===== config.mk =====
export PLATFORM = ihp-sg13g2
export DESIGN_NAME = wb_arbiter
export DESIGN_NICKNAME = d
export VERILOG_FILES = /design/src/rtl/wb_pkg.sv /design/src/rtl/rr_arbiter.sv /design/src/rtl/wb_arbiter.sv
export SDC_FILE = /design/constraint.sdc
export NUM_CORES = 1
export LEC_CHECK = 0
export BUFFER_PORTS_ARGS = -buffer_cell sg13g2_buf_2
export CORE_MARGIN = 17
export CORE_UTILIZATION = 40
export CTS_CLUSTER_DIAMETER = 100
export CTS_CLUSTER_SIZE = 8
export DETAILED_ROUTE_END_ITERATION = 16
export PLACE_DENSITY = 0.79
export SYNTH_ARGS = -nofsm -noshare
export SYNTH_HDL_FRONTEND = slang
export SYNTH_SLANG_ARGS = --single-unit

===== constraint.sdc =====
create_clock -name clk_i -period 1.2 [get_ports clk_i]
set_input_delay 0.24 -clock clk_i [delete_from_list [all_inputs] [get_ports clk_i]]
set_output_delay 0.24 -clock clk_i [all_outputs]
set_load 0.02 [all_outputs]

===== src/rtl/wb_pkg.sv =====
// Shared defaults and requester indices for the writeback arbiter slice.
// Purely declarative: no logic, no latency.
package wb_pkg;
    localparam int DEF_NREQ = 3;
    localparam int DEF_XLEN = 64;
    localparam int DEF_AW   = 5;
    localparam int CNT_W    = 16;

    localparam int REQ_ALU  = 0;
    localparam int REQ_LSU  = 1;
    localparam int REQ_MDU  = 2;
endpackage


===== src/rtl/rr_arbiter.sv =====
// Generic round-robin grant: search starts after last_i and wraps; one-hot output.
// Purely combinational, zero latency; no backpressure of its own.
module rr_arbiter #(
    parameter int NREQ = 3,
    parameter int IW   = (NREQ > 1) ? $clog2(NREQ) : 1
) (
    input  logic [NREQ-1:0] req_i,
    input  logic [IW-1:0]   last_i,
    output logic [NREQ-1:0] gnt_o,
    output logic [IW-1:0]   gnt_idx_o
);
    logic          found;
    logic [IW-1:0] idx;

    always_comb begin
        gnt_o     = '0;
        gnt_idx_o = '0;
        found     = 1'b0;
        idx       = '0;
        for (int k = 1; k <= NREQ; k++) begin
            idx = IW'((int'(last_i) + k) % NREQ);
            if (!found && req_i[idx]) begin
                found      = 1'b1;
                gnt_o[idx] = 1'b1;
                gnt_idx_o  = idx;
            end
        end
    end
endmodule


===== src/rtl/wb_arbiter.sv =====
// Round-robin writeback arbiter onto a registered single RF write port (1-cycle latency).
// Optional operand forwarding of the in-flight write under macro WB_BYPASS_EN.
module wb_arbiter
    import wb_pkg::*;
#(
    parameter int NREQ = DEF_NREQ,
    parameter int XLEN = DEF_XLEN,
    parameter int AW   = DEF_AW
) (
    input  logic                 clk_i,
    input  logic                 rst_i,
    input  logic [NREQ-1:0]      req_valid_i,
    output logic [NREQ-1:0]      req_ready_o,
    input  logic [NREQ*AW-1:0]   req_addr_i,
    input  logic [NREQ*XLEN-1:0] req_data_i,
    output logic                 rf_we_o,
    output logic [AW-1:0]        rf_waddr_o,
    output logic [XLEN-1:0]      rf_wdata_o,
    input  logic                 clr_stats_i,
    output logic [CNT_W-1:0]     conflict_cnt_o,
    input  logic [AW-1:0]        byp_addr1_i,
    input  logic [AW-1:0]        byp_addr2_i,
    output logic                 byp_hit1_o,
    output logic                 byp_hit2_o,
    output logic [XLEN-1:0]      byp_data1_o,
    output logic [XLEN-1:0]      byp_data2_o
);
    localparam int IW = (NREQ > 1) ? $clog2(NREQ) : 1;

    logic [NREQ-1:0]  gnt;
    logic [IW-1:0]    gnt_idx;
    logic [IW-1:0]    last_grant_q, last_grant_d;
    logic             xfer;
    logic             conflict;
    logic [AW-1:0]    sel_addr;
    logic [XLEN-1:0]  sel_data;
    logic             rf_we_q, rf_we_d;
    logic [AW-1:0]    rf_waddr_q, rf_waddr_d;
    logic [XLEN-1:0]  rf_wdata_q, rf_wdata_d;
    logic [CNT_W-1:0] cnt_q, cnt_d;

    // Masking requests during reset keeps every handshake closed while rst_i is high.
    rr_arbiter #(.NREQ(NREQ), .IW(IW)) u_rr (
        .req_i     (req_valid_i & {NREQ{~rst_i}}),
        .last_i    (last_grant_q),
        .gnt_o     (gnt),
        .gnt_idx_o (gnt_idx)
    );

    assign req_ready_o = gnt;
    assign xfer        = |gnt;
    assign conflict    = ($countones(req_valid_i) >= 2);

    always_comb begin
        sel_addr = '0;
        sel_data = '0;
        for (int i = 0; i < NREQ; i++) begin
            if (gnt[i]) begin
                sel_addr = sel_addr | req_addr_i[i*AW +: AW];
                sel_data = sel_data | req_data_i[i*XLEN +: XLEN];
            end
        end
    end

    always_comb begin
        last_grant_d = last_grant_q;
        rf_we_d      = 1'b0;
        rf_waddr_d   = rf_waddr_q;
        rf_wdata_d   = rf_wdata_q;
        if (xfer) begin
            last_grant_d = gnt_idx;
            rf_we_d      = (sel_addr != '0);
            rf_waddr_d   = sel_addr;
            rf_wdata_d   = sel_data;
        end
        cnt_d = cnt_q;
        if (clr_stats_i)
            cnt_d = '0;
        else if (conflict && (cnt_q != {CNT_W{1'b1}}))
            cnt_d = cnt_q + 1'b1;
    end

    always_ff @(posedge clk_i) begin
        if (rst_i) begin
            last_grant_q <= IW'(NREQ - 1);
            rf_we_q      <= 1'b0;
            rf_waddr_q   <= '0;
            rf_wdata_q   <= '0;
            cnt_q        <= '0;
        end else begin
            last_grant_q <= last_grant_d;
            rf_we_q      <= rf_we_d;
            rf_waddr_q   <= rf_waddr_d;
            rf_wdata_q   <= rf_wdata_d;
            cnt_q        <= cnt_d;
        end
    end

    assign rf_we_o        = rf_we_q;
    assign rf_waddr_o     = rf_waddr_q;
    assign rf_wdata_o     = rf_wdata_q;
    assign conflict_cnt_o = cnt_q;

`ifdef WB_BYPASS_EN
    assign byp_hit1_o  = rf_we_q && (rf_waddr_q == byp_addr1_i);
    assign byp_hit2_o  = rf_we_q && (rf_waddr_q == byp_addr2_i);
    assign byp_data1_o = byp_hit1_o ? rf_wdata_q : '0;
    assign byp_data2_o = byp_hit2_o ? rf_wdata_q : '0;
`else
    logic byp_unused;
    assign byp_unused  = ^{byp_addr1_i, byp_addr2_i};
    assign byp_hit1_o  = 1'b0;
    assign byp_hit2_o  = 1'b0;
    assign byp_data1_o = '0;
    assign byp_data2_o = '0;
`endif
endmodule


# Word-level counts from Yosys, hierarchy flattened
# Cells that the tools add are included.
# totals
inputBits,223
out_inout_bits,219
ff_bits,88
elab_cells,69
# classes
div,3
n_reduce_logical,12
addsub,6
order_cmp,7
muxes,26
n_eq_ne,1
n_bitwise,9
# ops
operator,count
$mux 64,3
$or 64x64->64,2
$mod 32x3->32 const B,3
$add 16x1->16 const B,1
$ne 16x16->1 const B,1
$mux 5,3
$or 5x5->5,2
$lt 2x3->1 const B,3
$mux 3,3
$mux 1,8
$add 2x2->3 const B,2
$bmux 1 s2,3
$demux 1 s2,3
$ge 2x1->1 const B,3
$logic_and 1x1->1,6
$mux 2,3
$or 3x3->3,2
$reduce_bool 5->1,1
$reduce_or 2->1,2
$add 2x1->3,1
$add 2x1->3 const B,1
$and 3x3->3,1
$ge 3x2->1 const B,1
$reduce_or 3->1,1
other kinds (3),5

# Depth between registers and ports, before layout
# Gate-level depths: netlist (run 1).
# logic_depth
depth_word,17
ltp_mapped,10
depth_no_buf,6

# By module
# A second synthesis (run 1) with hierarchy kept.
# unflattened
cells_unflattened,655
hier_area_um2,9430.6
# modules_own_cells
module,cells_per_inst,instances,area_each_um2,seq_area_each_um2
wb_arbiter,640,1,9305.5,4311.0
rr_arbiter,15,1,125.2,0.0

# Worst setup path before layout (run 1)
# Ideal clock, no wire load.
# synth_path
kind,register to register
start,register cnt_q[5] (netlist: conflict_cnt_o[5])
end,register cnt_q[14] (netlist: conflict_cnt_o[14])
path_stages_with_launch,7
slack_ps,-37
t_required_ps,1074
path_buffers,1
arrival_ps,1111
cell_sequence,dfrbpq_1 -> nand4_1 -> or2_2 -> buf_2 -> nor3_2 -> and4_1 -> nor3_1
# synth_between
elab_chain_cells,2
word_cells_on_any_way,3
# synth_lines
element,line,rtl
start: declaration,wb_arbiter.sv:40,"logic [CNT_W-1:0] cnt_q, cnt_d;"
start signal: assignment,wb_arbiter.sv:95,cnt_q <= cnt_d;
"parallel branches: the longest is 2 deep, another holds $add 16x1->16",n/a,
# Several ways; the timed one is not identified.
# A chain may end at the register's enable or synchronous reset.

# Worst setup path in the final report (run 1)
# layout_path
start,register last_grant_q[1]
end,register rf_wdata_q[56] (netlist: rf_wdata_o[56])
# layout_between
elab_chain_cells,16
word_cells_on_any_way,44
# layout_lines
element,line,rtl
start: declaration,wb_arbiter.sv:32,"logic [IW-1:0] last_grant_q, last_grant_d;"
start signal: assignment,wb_arbiter.sv:85,last_grant_q <= IW'(NREQ - 1);
start signal: assignment,wb_arbiter.sv:91,last_grant_q <= last_grant_d;
$add 2x1->3,rr_arbiter.sv:21,idx = IW'((int'(last_i) + k) % NREQ);
$mod 32x3->32,rr_arbiter.sv:21,
$lt 2x3->1 (not written as such) (tied with other cells),rr_arbiter.sv:24,gnt_o[idx] = 1'b1;
$logic_and 1x1->1 (not written as such) or $mux 1 (tied branches),"rr_arbiter.sv:24, rr_arbiter.sv:22",
$mux 1 (on tied branches),"rr_arbiter.sv:24, rr_arbiter.sv:22",
$demux 1 s2 or $logic_not 1->1 (tied branches),"rr_arbiter.sv:24, rr_arbiter.sv:22",
$mux 3 or $logic_and 1x1->1 (tied branches),rr_arbiter.sv:22,if (!found && req_i[idx]) begin
$or 3x3->3 (no source line) or $mux 1 (tied branches),n/a,
$mux 3 or $logic_not 1->1 (tied branches),rr_arbiter.sv:22,
$or 3x3->3 (no source line) or $logic_and 1x1->1 (tied branches),n/a,
$mux 3 *,rr_arbiter.sv:22,
$mux 64,wb_arbiter.sv:58,if (gnt[i]) begin
$or 64x64->64,wb_arbiter.sv:60,sel_data = sel_data | req_data_i[i*XLEN +: XLEN];
$mux 64,wb_arbiter.sv:58,
$or 64x64->64,wb_arbiter.sv:60,
$mux 64,wb_arbiter.sv:58,
end signal: assignment,wb_arbiter.sv:94,rf_wdata_q <= rf_wdata_d;
end: declaration,wb_arbiter.sv:39,"logic [XLEN-1:0] rf_wdata_q, rf_wdata_d;"
# Every way passes the cells marked *; elsewhere a longest branch is shown, timed or not. The select of a mux whose other input is x is not followed.

==> impl_results.md, run 1 <==
- Worst Path Max Fanout: 8
- Detailed-route via count: approximately 6400
- DIE WIDTH: just under 200 um
- Synth unique cells: 37
- Syn avg cell area: around 15 sq um
- Die Area: 37200 sq um
- Max-slew headroom: 0.899
- Vias in the first global route: 6594
- Fmax: 709 MHz
- Initial antenna violation count: 0
- Worst Hold Slack: 177 ps
- Tapcells: 0
- DRC: 0
- CP endpoint kind: flop
- #FFs+latches synth: 88
- Period Utilization, post-route: 1.18
- Cell area after synthesis: 10100 sq um
- Critical path arrival: 1550 ps
- RePlAce Congestion: ~0.62
- Synth warnings: 1
- DR WL Metal3: 15000 um
- Initial DRC count: about 540
- Main synth FF type: dfrbpq_1
- Initial Utilization: 0.411
- Synth top area share: 0.427
- Post-DRT Antenna Nets: 0
- P&R area growth vs syn: 69.6%
- Clk Latency, worst-skew pair: 300 ps
- Die Height: 193 um
- Sequential area share after synthesis: 0.427
- Global-route wire length before repair: 49200 um
- Drt total wl: 34500 um
- Drt wl/cell: 28.1 um
- Top post-synthesis cells by area: dfrbpq_1, a221oi_1, buf_1, and2_1, nor2_1
- MaxCap Viol Count: 0
- CTS tree: built
- Layout Nets: approximately 1400
- CTS Sinks: 88
- Share of layout cells above drive strength 1: 0.353
- Final Critical Period: 1410 ps
- Largest net degree at the start of global routing: 17
- Final worst slack: -211 ps
- Failing checks: fanout limit, setup timing
- # setup viols final: 73
- CP Launch Type: flop
- Fin Setup TNS: -10740 ps
- Cell count after synthesis: between 600 and 700
- Yosys top cell by area: dfrbpq_1
- Critical path class: flop to flop
- Buffers added on ports: 301
- Num rows: 41
- Final Hold Vio Count: 0
- Clock transition at path regs: 30 ps
- Worst vdd rail ir drop: 0.0115 V
- Leak: 639 nW
- Unrepaired setup endpoints after global routing: yes
- CTS H-tree lvls: 4
- Clock buffer depth: 2
- Core footprint: 24500 sq um
- Initial DRT Pass Iterations: 4
- Slew Viols, Final: 0
- Outcome: finished, violations left
- ANT cells: 0
- HP Class: input pin to flop
- Num CTS Buffers: 17
- IO Count: 442
- Max-fanout violation count: 1
- Power per Cell Area: 568 nW/um^2
- Worst Tran Pin Value: around 250 ps
- GR Overflow Total: 0
- Via density: 5.21
- Required time of the critical path: 1340 ps
- Layout Skew: a little over 5 ps
- Dpl hpwl: 27900 um
- Routed length on Metal4: 1420 um
- Root buffer cell: buf_8
- Metal2 WL: 18000 um
- Gr usage total: 0.118
-- power breakdown --
part / total, mW / internal, mW / switching (mW)
registers: 4.44 / 4.34 / 0.0975
logic: 2.23 / 1.11 / 1.12
clock network: 3.04 / 2.08 / 0.960
total: 9.71 / 7.54 / 2.18
-- kinds of logic after synthesis --
logic type,after synthesis,synth area share
mux,1,0.00180
buf+inv,200,0.161
flops,88,0.427
other cells,2,0.00144
xor+xnor,7,0.0101
simple gates,207,0.178
compound gates,161,0.220
-- layout make-up --
type / count / area (sq um)
Timing Repair Buffer: 504 / 6140
Tie cell: 218 / 1580
Clock inverter: 8 / 43.5
Clock buffer: 24 / 800
Fill cell: 1113 / 7450
Multi-Input combinational cell: 376 / 4150
Inverter: 10 / 74.4
Sequential cell: 88 / 4320
-- layer usage --
metal | GRT usage | part of all wire | up-vias
Metal1 | - | - | 3287
Metal2 | 0.301 | 0.52 | 2913
Metal3 | 0.182 | 0.44 | 203
Metal4 | 0.00119 | 0.041 | 0
Metal5 | 0 | 0 | -
-- metrics by stage --
step | utilization | setup WS, ps | cell area [sq um] | cells | power (mW)
6_report | 0.697 | -211 | 17100 | 1228 | 9.71
5_1_grt | 0.697 | -298 | 17100 | 1228 | 10.0
4_1_cts | 0.685 | -199 | 16800 | 1218 | 9.64
3_5_place_dp | 0.591 | -820 | 14500 | 1153 | 6.22
3_3_place_gp | 0.590 | -281 | 14500 | 1151 | 6.19
2_1_floorplan | - | -10.2 | 11800 | 882 | 5.51
-- flip-flops by register name, summed over array words and instances, names as in the netlist --
signal and cells:
conflict_cnt_o 16, last_grant_q 2, rf_waddr_o 5, rf_wdata_o 64, rf_we_o 1
-- synth_stat cells (2+ instances only) --
cell / instances
buf_1: 156
a221oi_1: 137
dfrbpq_1: 88
nor2_1: 80
and2_1: 71
buf_2: 23
a21oi_1: 15
inv_1: 9
nand3_1: 9
nor3_1: 8
buf_8: 7
nand2_1: 7
xnor2_1: 7
a21o_1: 4
buf_4: 4
nand2b_1: 4
nand4_1: 4
nor2b_1: 4
o21ai_1: 4
nor4_1: 3
or2_1: 3
and3_1: 2
nor2_2: 2
or3_1: 2
-- placed cells by master (no fill, tap or decap), types with 4 or more instances in the layout --
cell type,instances
and2_1,71
nor2b_1,4
nand4_1,4
nor3_1,8
buf_4,7
buf_16,48
tielo,130
buf_2,324
o21ai_1,4
dfrbpq_1,85
inv_1,15
nand3_1,9
buf_8,39
nand2_1,7
a221oi_1,137
nand2b_1,4
nor2_1,79
a21oi_1,14
xnor2_1,7
buf_1,110
tiehi,88
-- timing repair --
item | CTS | global route
gates resized for setup | 116 | 25
gates cloned | 0 | 0
endpoints found under the setup margin | 76 | 83
pin swaps | 70 | 31
hold buffers | 0 | 0
setup buffers | 33 | 14
-- final timing paths --
check / from / end / slack (ps) / depth (start not counted)
worst max-delay path: last_grant_q[1]$_SDFFE_PP1P_ / rf_wdata_o[56]$_SDFFE_PP0P_ / -210 / 11
worst min-delay path: req_addr_i[14] / rf_we_o$_SDFF_PP0_ / 180 / 3
worst max register to register: last_grant_q[1]$_SDFFE_PP1P_ / rf_wdata_o[56]$_SDFFE_PP0P_ / -210 / 11
worst min register to register: conflict_cnt_o[12]$_SDFFE_PP0P_ / conflict_cnt_o[12]$_SDFFE_PP0P_ / 320 / 2
-- worst max-delay path, stage by stage, from the launching register on --
cell	delay (ps)
dfrbpq_2	200
a21o_1	110
a221oi_1	120
buf_2	120
buf_8	90
buf_16	70
buf_16	70
buf_16	80
buf_8	70
and2_1	80
a221oi_1	60
a221oi_1	210
No activity file was read; power rests on OpenSTA's default activity.
==> run 2: changes to the inputs <==
--- a/config.mk
+++ b/config.mk
@@ -5,13 +5,13 @@
 export SDC_FILE = /design/constraint.sdc
 export NUM_CORES = 1
 export LEC_CHECK = 0
-export BUFFER_PORTS_ARGS = -buffer_cell sg13g2_buf_2
+export BUFFER_PORTS_ARGS = -buffer_cell sg13g2_buf_4
 export CORE_MARGIN = 17
 export CORE_UTILIZATION = 40
 export CTS_CLUSTER_DIAMETER = 100
 export CTS_CLUSTER_SIZE = 8
 export DETAILED_ROUTE_END_ITERATION = 16
-export PLACE_DENSITY = 0.79
+export PLACE_DENSITY = 0.76
 export SYNTH_ARGS = -nofsm -noshare
 export SYNTH_HDL_FRONTEND = slang
 export SYNTH_SLANG_ARGS = --single-unit
==> constraint.sdc (replaced) <==
create_clock -name clk_i -period 1.4 [get_ports clk_i]
set_input_delay 0.28 -clock clk_i [delete_from_list [all_inputs] [get_ports clk_i]]
set_output_delay 0.28 -clock clk_i [all_outputs]
set_load 0.02 [all_outputs]
==> impl_results.md, run 2 (synthesis gave the netlist of run 1 again) <==
- Placed Area: 15900 sq um (was 14500 sq um)
- Final worst slack: -47.7 ps (was -211 ps)
- RePlAce Congestion: 0.575 (was 0.618)
- Worst path slowest cell: dfrbpq_2 (was a221oi_1)
- Leak: 610 nW (was 639 nW)
- Layout Skew: 3.71 ps (was 5.09 ps)
- Period Utilization, post-route: 1.03
- Busiest layer in global routing: Metal2 (unchanged)
- CP Launch Type: flop (unchanged)
- Place WS: -97.4 ps (was -820 ps)
- Slew Viols, Final: 0 (unchanged)
- Drt wl/cell: 28.9 um (was 28.1 um)
- Vias in the first global route: 6117 (was 6594)
- Critical path buffers and inverters: 4 (was 6)
- DR WL Metal3: 13800 um (was 15000 um)
- Commonest non-fill, non-tap cells in the layout: buf_4, a221oi_1, tielo, tiehi, dfrbpq_1 (was buf_2, a221oi_1, tielo, buf_1, tiehi)
- Final Critical Period: 1450 ps
- Drt total wl: 33600 um (was 34500 um)
- Grt Metal3 use: 0.167 (was 0.182)
- Filler cells: 1156 (was 1113)
- Clock buffer depth: 2 (unchanged)
- Required time of the critical path: 1120 ps (was 1340 ps)
- Root buffer cell: buf_8 (unchanged)
- CP peak stage delay: 210 ps (about the same)
- MaxCap Viol Count: 0 (unchanged)
- Initial DRT Pass Iterations: 4 (unchanged)
- Worst Path Max Fanout: 6 (was 8)
- Critical path class: flop to primary output (was flop to flop)
- Post-DRT Antenna Nets: 0 (unchanged)
- ANT cells: 0 (unchanged)
- Clock transition at path regs: 30 ps (about the same)
- Cell mode on critical path: buf_16
- Num rows: 41 (unchanged)
- Worst vdd rail ir drop: 0.00690 V (was 0.0115 V)
- Initial DRC count: 341 (was 539)
- Gr usage total: 0.112 (was 0.118)
- Metal2 usage: 0.296 (was 0.301)
- Flip-flop count of the largest register after layout: 64 (unchanged)
- HP Start: req_addr_i[2] (was req_addr_i[14])
- Via density: 5.19 (was 5.21)
- Critical path arrival: 1170 ps (was 1550 ps)
- Largest net degree at the start of global routing: 17 (unchanged)
- Power per Cell Area: 475 nW/um^2 (was 568 nW/um^2)
- CTS H-tree lvls: 4 (unchanged)
- Share of layout cells above drive strength 1: 0.351 (was 0.353)
- GR Overflow Total: 0 (unchanged)
- Num CTS Buffers: 17 (unchanged)
- Core footprint: 24500 sq um (unchanged)
- Routed length on Metal4: 812 um (was 1420 um)
- Final Cell Area: 17400 sq um (was 17100 sq um)
- Max-fanout violation count: 1 (unchanged)
- DRC: 0 (unchanged)
- CP endpoint kind: primary output (was flop)
- Initial antenna violation count: 0 (unchanged)
- Worst Hold Slack: 226 ps (was 177 ps)
- Hold Path Depth: 3 (unchanged)
- CTS Sinks: 88 (unchanged)
- R2R depth: 10 (was 11)
- Initial Utilization: 0.411 (unchanged)
- Tapcells: 0 (unchanged)
- Buffers added on ports: 301 (unchanged)
- Die Height: 193 um (unchanged)
- Critical path cell sequence: a21o_1, a221oi_1, buf_8, buf_16, buf_16, buf_16 (was a21o_1, a221oi_1, buf_2, buf_8, buf_16, buf_16, buf_16, buf_8, and2_1, a221oi_1, a221oi_1)
- HP Class: input pin to flop (unchanged)
- Dpl hpwl: 28000 um (was 27900 um)
- Layout Nets: 1381 (was 1438)
- Max-slew headroom: 0.892 (was 0.899)
- # setup viols final: 26 (was 73)
- Reg2Reg Launch Point: last_grant_q[1]$_SDFFE_PP1P_ (unchanged)
- R2R Setup Slk: -40 ps (was -210 ps)
- Failing checks: fanout limit, setup timing (unchanged)
- Die Area: 37200 sq um (unchanged)
- Overall Power: 8.26 mW (was 9.71 mW)
- Metal4 Resource Use GR: 0 (was 0.00119)
- Final Hold Vio Count: 0 (unchanged)
- Storage element area: 4310 sq um (was 4320 sq um)
- Global-route wire length before repair: 46500 um (was 49200 um)
- Unrepaired setup endpoints after global routing: yes (unchanged)
- Worst Tran Pin Value: 270 ps (was 254 ps)
- Area of the multi-input gates: 4140 sq um (was 4150 sq um)
- Outcome: finished, violations left (unchanged)
- IO Count: 442 (unchanged)
- DIE WIDTH: 193 um (unchanged)
- CTS tree: built (unchanged)
- Top delay family on crit path: buffers and inverters (was compound AO/OA/AOI/OAI gates)
- Clk Latency, worst-skew pair: 300 ps (about the same)
- Fmax: 691 MHz
- P&R area growth vs syn: 72.5% (was 69.6%)
- Detailed-route via count: 6040 (was 6403)
- Hold path endpoint: rf_waddr_o[2]$_SDFFE_PP0P_ (was rf_we_o$_SDFF_PP0_)
- Worst R2R End: rf_wdata_o[15]$_SDFFE_PP0P_ (was rf_wdata_o[56]$_SDFFE_PP0P_)
- Most common cell after layout, fill and taps aside: buf_4 (was buf_2)
- Metal2 WL: 19000 um (was 18000 um)
-- run 2: cell types whose count changed in the layout (fill, tap and decap cells not counted), sizes merged --
cell | before | now
buf | 528 | 464
-- run 2: layout make-up --
class / instances / share of cell area
Timing Repair Buffer: 447 / 0.374
Clock inverter: 8 / 0.00250
Tie cell: 218 / 0.0909
Clock buffer: 17 / 0.0431
Sequential cell: 88 / 0.248
Multi-Input combinational cell: 376 / 0.238
Inverter: 10 / 0.00386
-- run 2: routing by layer --
| metal | vias to the layer above | share of wire |
|---|---|---|
| Metal1 | 3161 | - |
| Metal2 | 2748 | 0.57 |
| Metal3 | 131 | 0.41 |
| Metal4 | 0 | 0.024 |
| Metal5 | - | 0 |
-- run 2: what timing repair did --
| action | 4_1_cts | 5_1_grt |
|---|---|---|
| setup buffers | 9 | 18 |
| resized for setup | 16 | 50 |
| setup endpoints to repair | 3 | 74 |
| gates cloned | 0 | 0 |
| hold buffers | 0 | 0 |
| pin swaps | 7 | 54 |
-- run 2: stage by stage --
stage | instances | utilization | setup TNS (ps)
after CTS | 1148 | 0.688 | -59.6
final | 1164 | 0.709 | -440
after global routing | 1164 | 0.709 | -5480
after detailed placement | 1114 | 0.647 | -2350
after global placement | 1114 | 0.647 | -1300
after floorplan | 882 | - | 0
-- run 2: worst max path at each step --
stage | start | to | slack, ps | cells after the start
after floorplan | req_valid_i[1] | rf_wdata_o[10]$_SDFFE_PP0P_ | 130 | 10
after global placement | req_valid_i[0] | rf_wdata_o[34]$_SDFFE_PP0P_ | -50 | 9
after detailed placement | req_valid_i[0] | rf_wdata_o[15]$_SDFFE_PP0P_ | -100 | 9
after CTS | last_grant_q[1]$_SDFFE_PP1P_ | req_ready_o[2] | -50 | 6
after global routing | last_grant_q[1]$_SDFFE_PP1P_ | rf_wdata_o[14]$_SDFFE_PP0P_ | -140 | 10
final | last_grant_q[1]$_SDFFE_PP1P_ | req_ready_o[2] | -50 | 6
-- run 2: report_power, final --
| part | switching (mW) | internal, mW |
|---|---|---|
| combinational | 0.912 | 0.996 |
| sequential | 0.0876 | 3.72 |
| clock | 0.811 | 1.73 |
| total | 1.81 | 6.45 |
-- run 2: worst min-delay path, delay by kind of cell --
kind | cells | cell delay (ps)
AOI/OAI and AO/OA | 2 | 140
buffers and inverters | 1 | 60
==> run 3: changes to the inputs <==
==> constraint.sdc (replaced) <==
create_clock -name clk_i -period 1.8 [get_ports clk_i]
set_input_delay 0.36 -clock clk_i [delete_from_list [all_inputs] [get_ports clk_i]]
set_output_delay 0.36 -clock clk_i [all_outputs]
set_load 0.02 [all_outputs]
==> impl_results.md, run 3 (synthesis gave the netlist of run 1 again) <==
- Cell count after placement: 1088 (was 1114)
- Outcome: finished, violations left (unchanged)
- Hold Path Depth: 2 (was 3)
- Clk Latency, worst-skew pair: 300 ps (about the same)
- Critical path class: flop to primary output (unchanged)
- GR Overflow Total: 0 (unchanged)
- Core footprint: 24500 sq um (unchanged)
- Worst Hold Slack: 226 ps (about the same)
- Hold Buf Count CTS: 0 (unchanged)
- Initial Utilization: 0.411 (unchanged)
- Initial antenna violation count: 0 (unchanged)
- Final Critical Period: 1660 ps
- Via density: 5.06 (was 5.19)
- Max-slew headroom: 0.882 (was 0.892)
- Layout Nets: 1330 (was 1381)
- R2R depth: 8 (was 10)
- DRC: 0 (unchanged)
- Gr usage total: 0.107 (was 0.112)
- Global-route wire length before repair: 44700 um (was 46500 um)
- Layout Skew: 3.33 ps (was 3.71 ps)
- DIE WIDTH: 193 um (unchanged)
- Worst Path Max Fanout: 8 (was 6)
- Worst vdd rail ir drop: 0.00641 V (was 0.00690 V)
- CP endpoint kind: primary output (unchanged)
- Root buffer cell: buf_8 (unchanged)
- Drt wl/cell: 28.0 um (was 28.9 um)
- Clock transition at path regs: 30 ps (about the same)
- R2R Setup Slk: 290 ps (was -40 ps)
- MaxCap Viol Count: 0 (unchanged)
- Critical path arrival: 1300 ps (was 1170 ps)
- Dpl hpwl: 27400 um (was 28000 um)
- Hold path endpoint: rf_waddr_o[0]$_SDFFE_PP0P_ (was rf_waddr_o[2]$_SDFFE_PP0P_)
- Unrepaired setup endpoints after global routing: no (was yes)
- CTS tree: built (unchanged)
- HP Class: input pin to flop (unchanged)
- HP Start: rst_i (was req_addr_i[2])
- Commonest non-fill, non-tap cells in the layout: buf_4, a221oi_1, tielo, dfrbpq_1, tiehi (was buf_4, a221oi_1, tielo, tiehi, dfrbpq_1)
- Share of layout cells above drive strength 1: 0.322 (was 0.351)
- Most common cell after layout, fill and taps aside: buf_4 (unchanged)
- Die Height: 193 um (unchanged)
- RePlAce Congestion: 0.574 (was 0.575)
- Overall Power: 6.20 mW (was 8.26 mW)
- Vias in the first global route: 5982 (was 6117)
- Num CTS Buffers: 17 (unchanged)
- Period Utilization, post-route: 0.921
- Tapcells: 0 (unchanged)
- Max-fanout violation count: 1 (unchanged)
- Post-DRT Antenna Nets: 0 (unchanged)
- Flip-flop count of the largest register after layout: 64 (unchanged)
- Buffers added on ports: 301 (unchanged)
- IO Count: 442 (unchanged)
- Leak: 649 nW (was 610 nW)
- Fmax: 603 MHz
- Detailed-route via count: 5632 (was 6040)
- Fin Setup TNS: 0 ps (was -440 ps)
- Failing checks: fanout limit (was fanout limit, setup timing)
- CP Launch Type: flop (unchanged)
- Non-Filler Instances: 1113 (was 1164)
- CTS Sinks: 88 (unchanged)
- Largest net degree at the start of global routing: 17 (unchanged)
- Setup repair bufs after CTS: 0 (was 9)
- # setup viols final: 0 (was 26)
- CTS H-tree lvls: 4 (unchanged)
- Die Area: 37200 sq um (unchanged)
- Initial DRT Pass Iterations: 4 (unchanged)
- Worst R2R End: rf_wdata_o[61]$_SDFFE_PP0P_ (was rf_wdata_o[15]$_SDFFE_PP0P_)
- Num rows: 41 (unchanged)
- Slew Viols, Final: 0 (unchanged)
- ANT cells: 0 (unchanged)
- Power per Cell Area: 384 nW/um^2 (was 475 nW/um^2)
- P&R area growth vs syn: 60.2% (was 72.5%)
- Required time of the critical path: 1440 ps (was 1120 ps)
- Final Hold Vio Count: 0 (unchanged)
- Final core utilization: 0.658 (was 0.709)
- Clock buffer depth: 2 (unchanged)
- Drt total wl: 31100 um (was 33600 um)
- Worst Tran Pin Value: 297 ps (was 270 ps)
- Reg2Reg Launch Point: last_grant_q[0]$_SDFFE_PP0P_ (was last_grant_q[1]$_SDFFE_PP1P_)
- Post-cts resize count: 0 (was 16)
- Initial DRC count: 382 (was 341)
-- run 3: changes by cell type in the layout (fill, tap and decap cells not counted), moves of 2 or more --
cell      previous run  this run
buf_8               40        10
buf_16              25        16
buf_1               69        64
buf_2               21        17
buf_4              309       306
dfrbpq_1            86        88
dfrbpq_2             2         0
inv_1               15        17
-- run 3: layout make-up --
type / count / area, sq um
multi-input combinational: 376 / 4140
fill: 1286 / 8390
tie: 218 / 1580
sequential: 88 / 4310
inverter: 10 / 59.9
clock buffer: 17 / 749
clock inverter: 8 / 43.5
timing repair buffer: 396 / 5270
-- run 3: how the worst max path moves through the flow --
stage	from	endpoint	slack [ps]	cells after the start
after global placement	req_valid_i[1]	rf_wdata_o[10]$_SDFFE_PP0P_	100	9
after floorplan	rst_i	req_ready_o[2]	410	7
after CTS	last_grant_q[0]$_SDFFE_PP0P_	req_ready_o[0]	5	7
after global routing	last_grant_q[0]$_SDFFE_PP0P_	req_ready_o[0]	40	7
after detailed placement	req_valid_i[1]	rf_wdata_o[28]$_SDFFE_PP0P_	60	10
final	last_grant_q[0]$_SDFFE_PP0P_	req_ready_o[0]	140	7
-- run 3: metal layers --
metal,up-vias,track usage,routed length (um),part of all wire
Metal1,3052,-,-,-
Metal2,2494,0.279,17400,0.56
Metal3,86,0.160,13100,0.42
Metal4,0,0,639,0.021
Metal5,-,0,0,0
-- run 3: critical path, stage by stage (launching register included) --
cell	delay [ps]
dfrbpq_1	200
nor2b_2	140
o21ai_1	70
a21o_2	190
inv_4	80
buf_8	100
buf_2	100
buf_4	110
-- run 3: where the power goes --
part | total, mW | switching, mW | internal [mW]
clock | 1.96 | 0.617 | 1.34
sequential | 2.96 | 0.0677 | 2.89
combinational | 1.28 | 0.659 | 0.621
total | 6.20 | 1.34 | 4.86
-- run 3: metrics by stage --
| step | area [sq um] | worst slack, ps |
|---|---|---|
| floorplan | 11700 | 410 |
| global placement | 15300 | 102 |
| detailed placement | 15300 | 59.5 |
| CTS | 16100 | 5.28 |
| global route | 16200 | 36.7 |
| finish | 16200 | 141 |
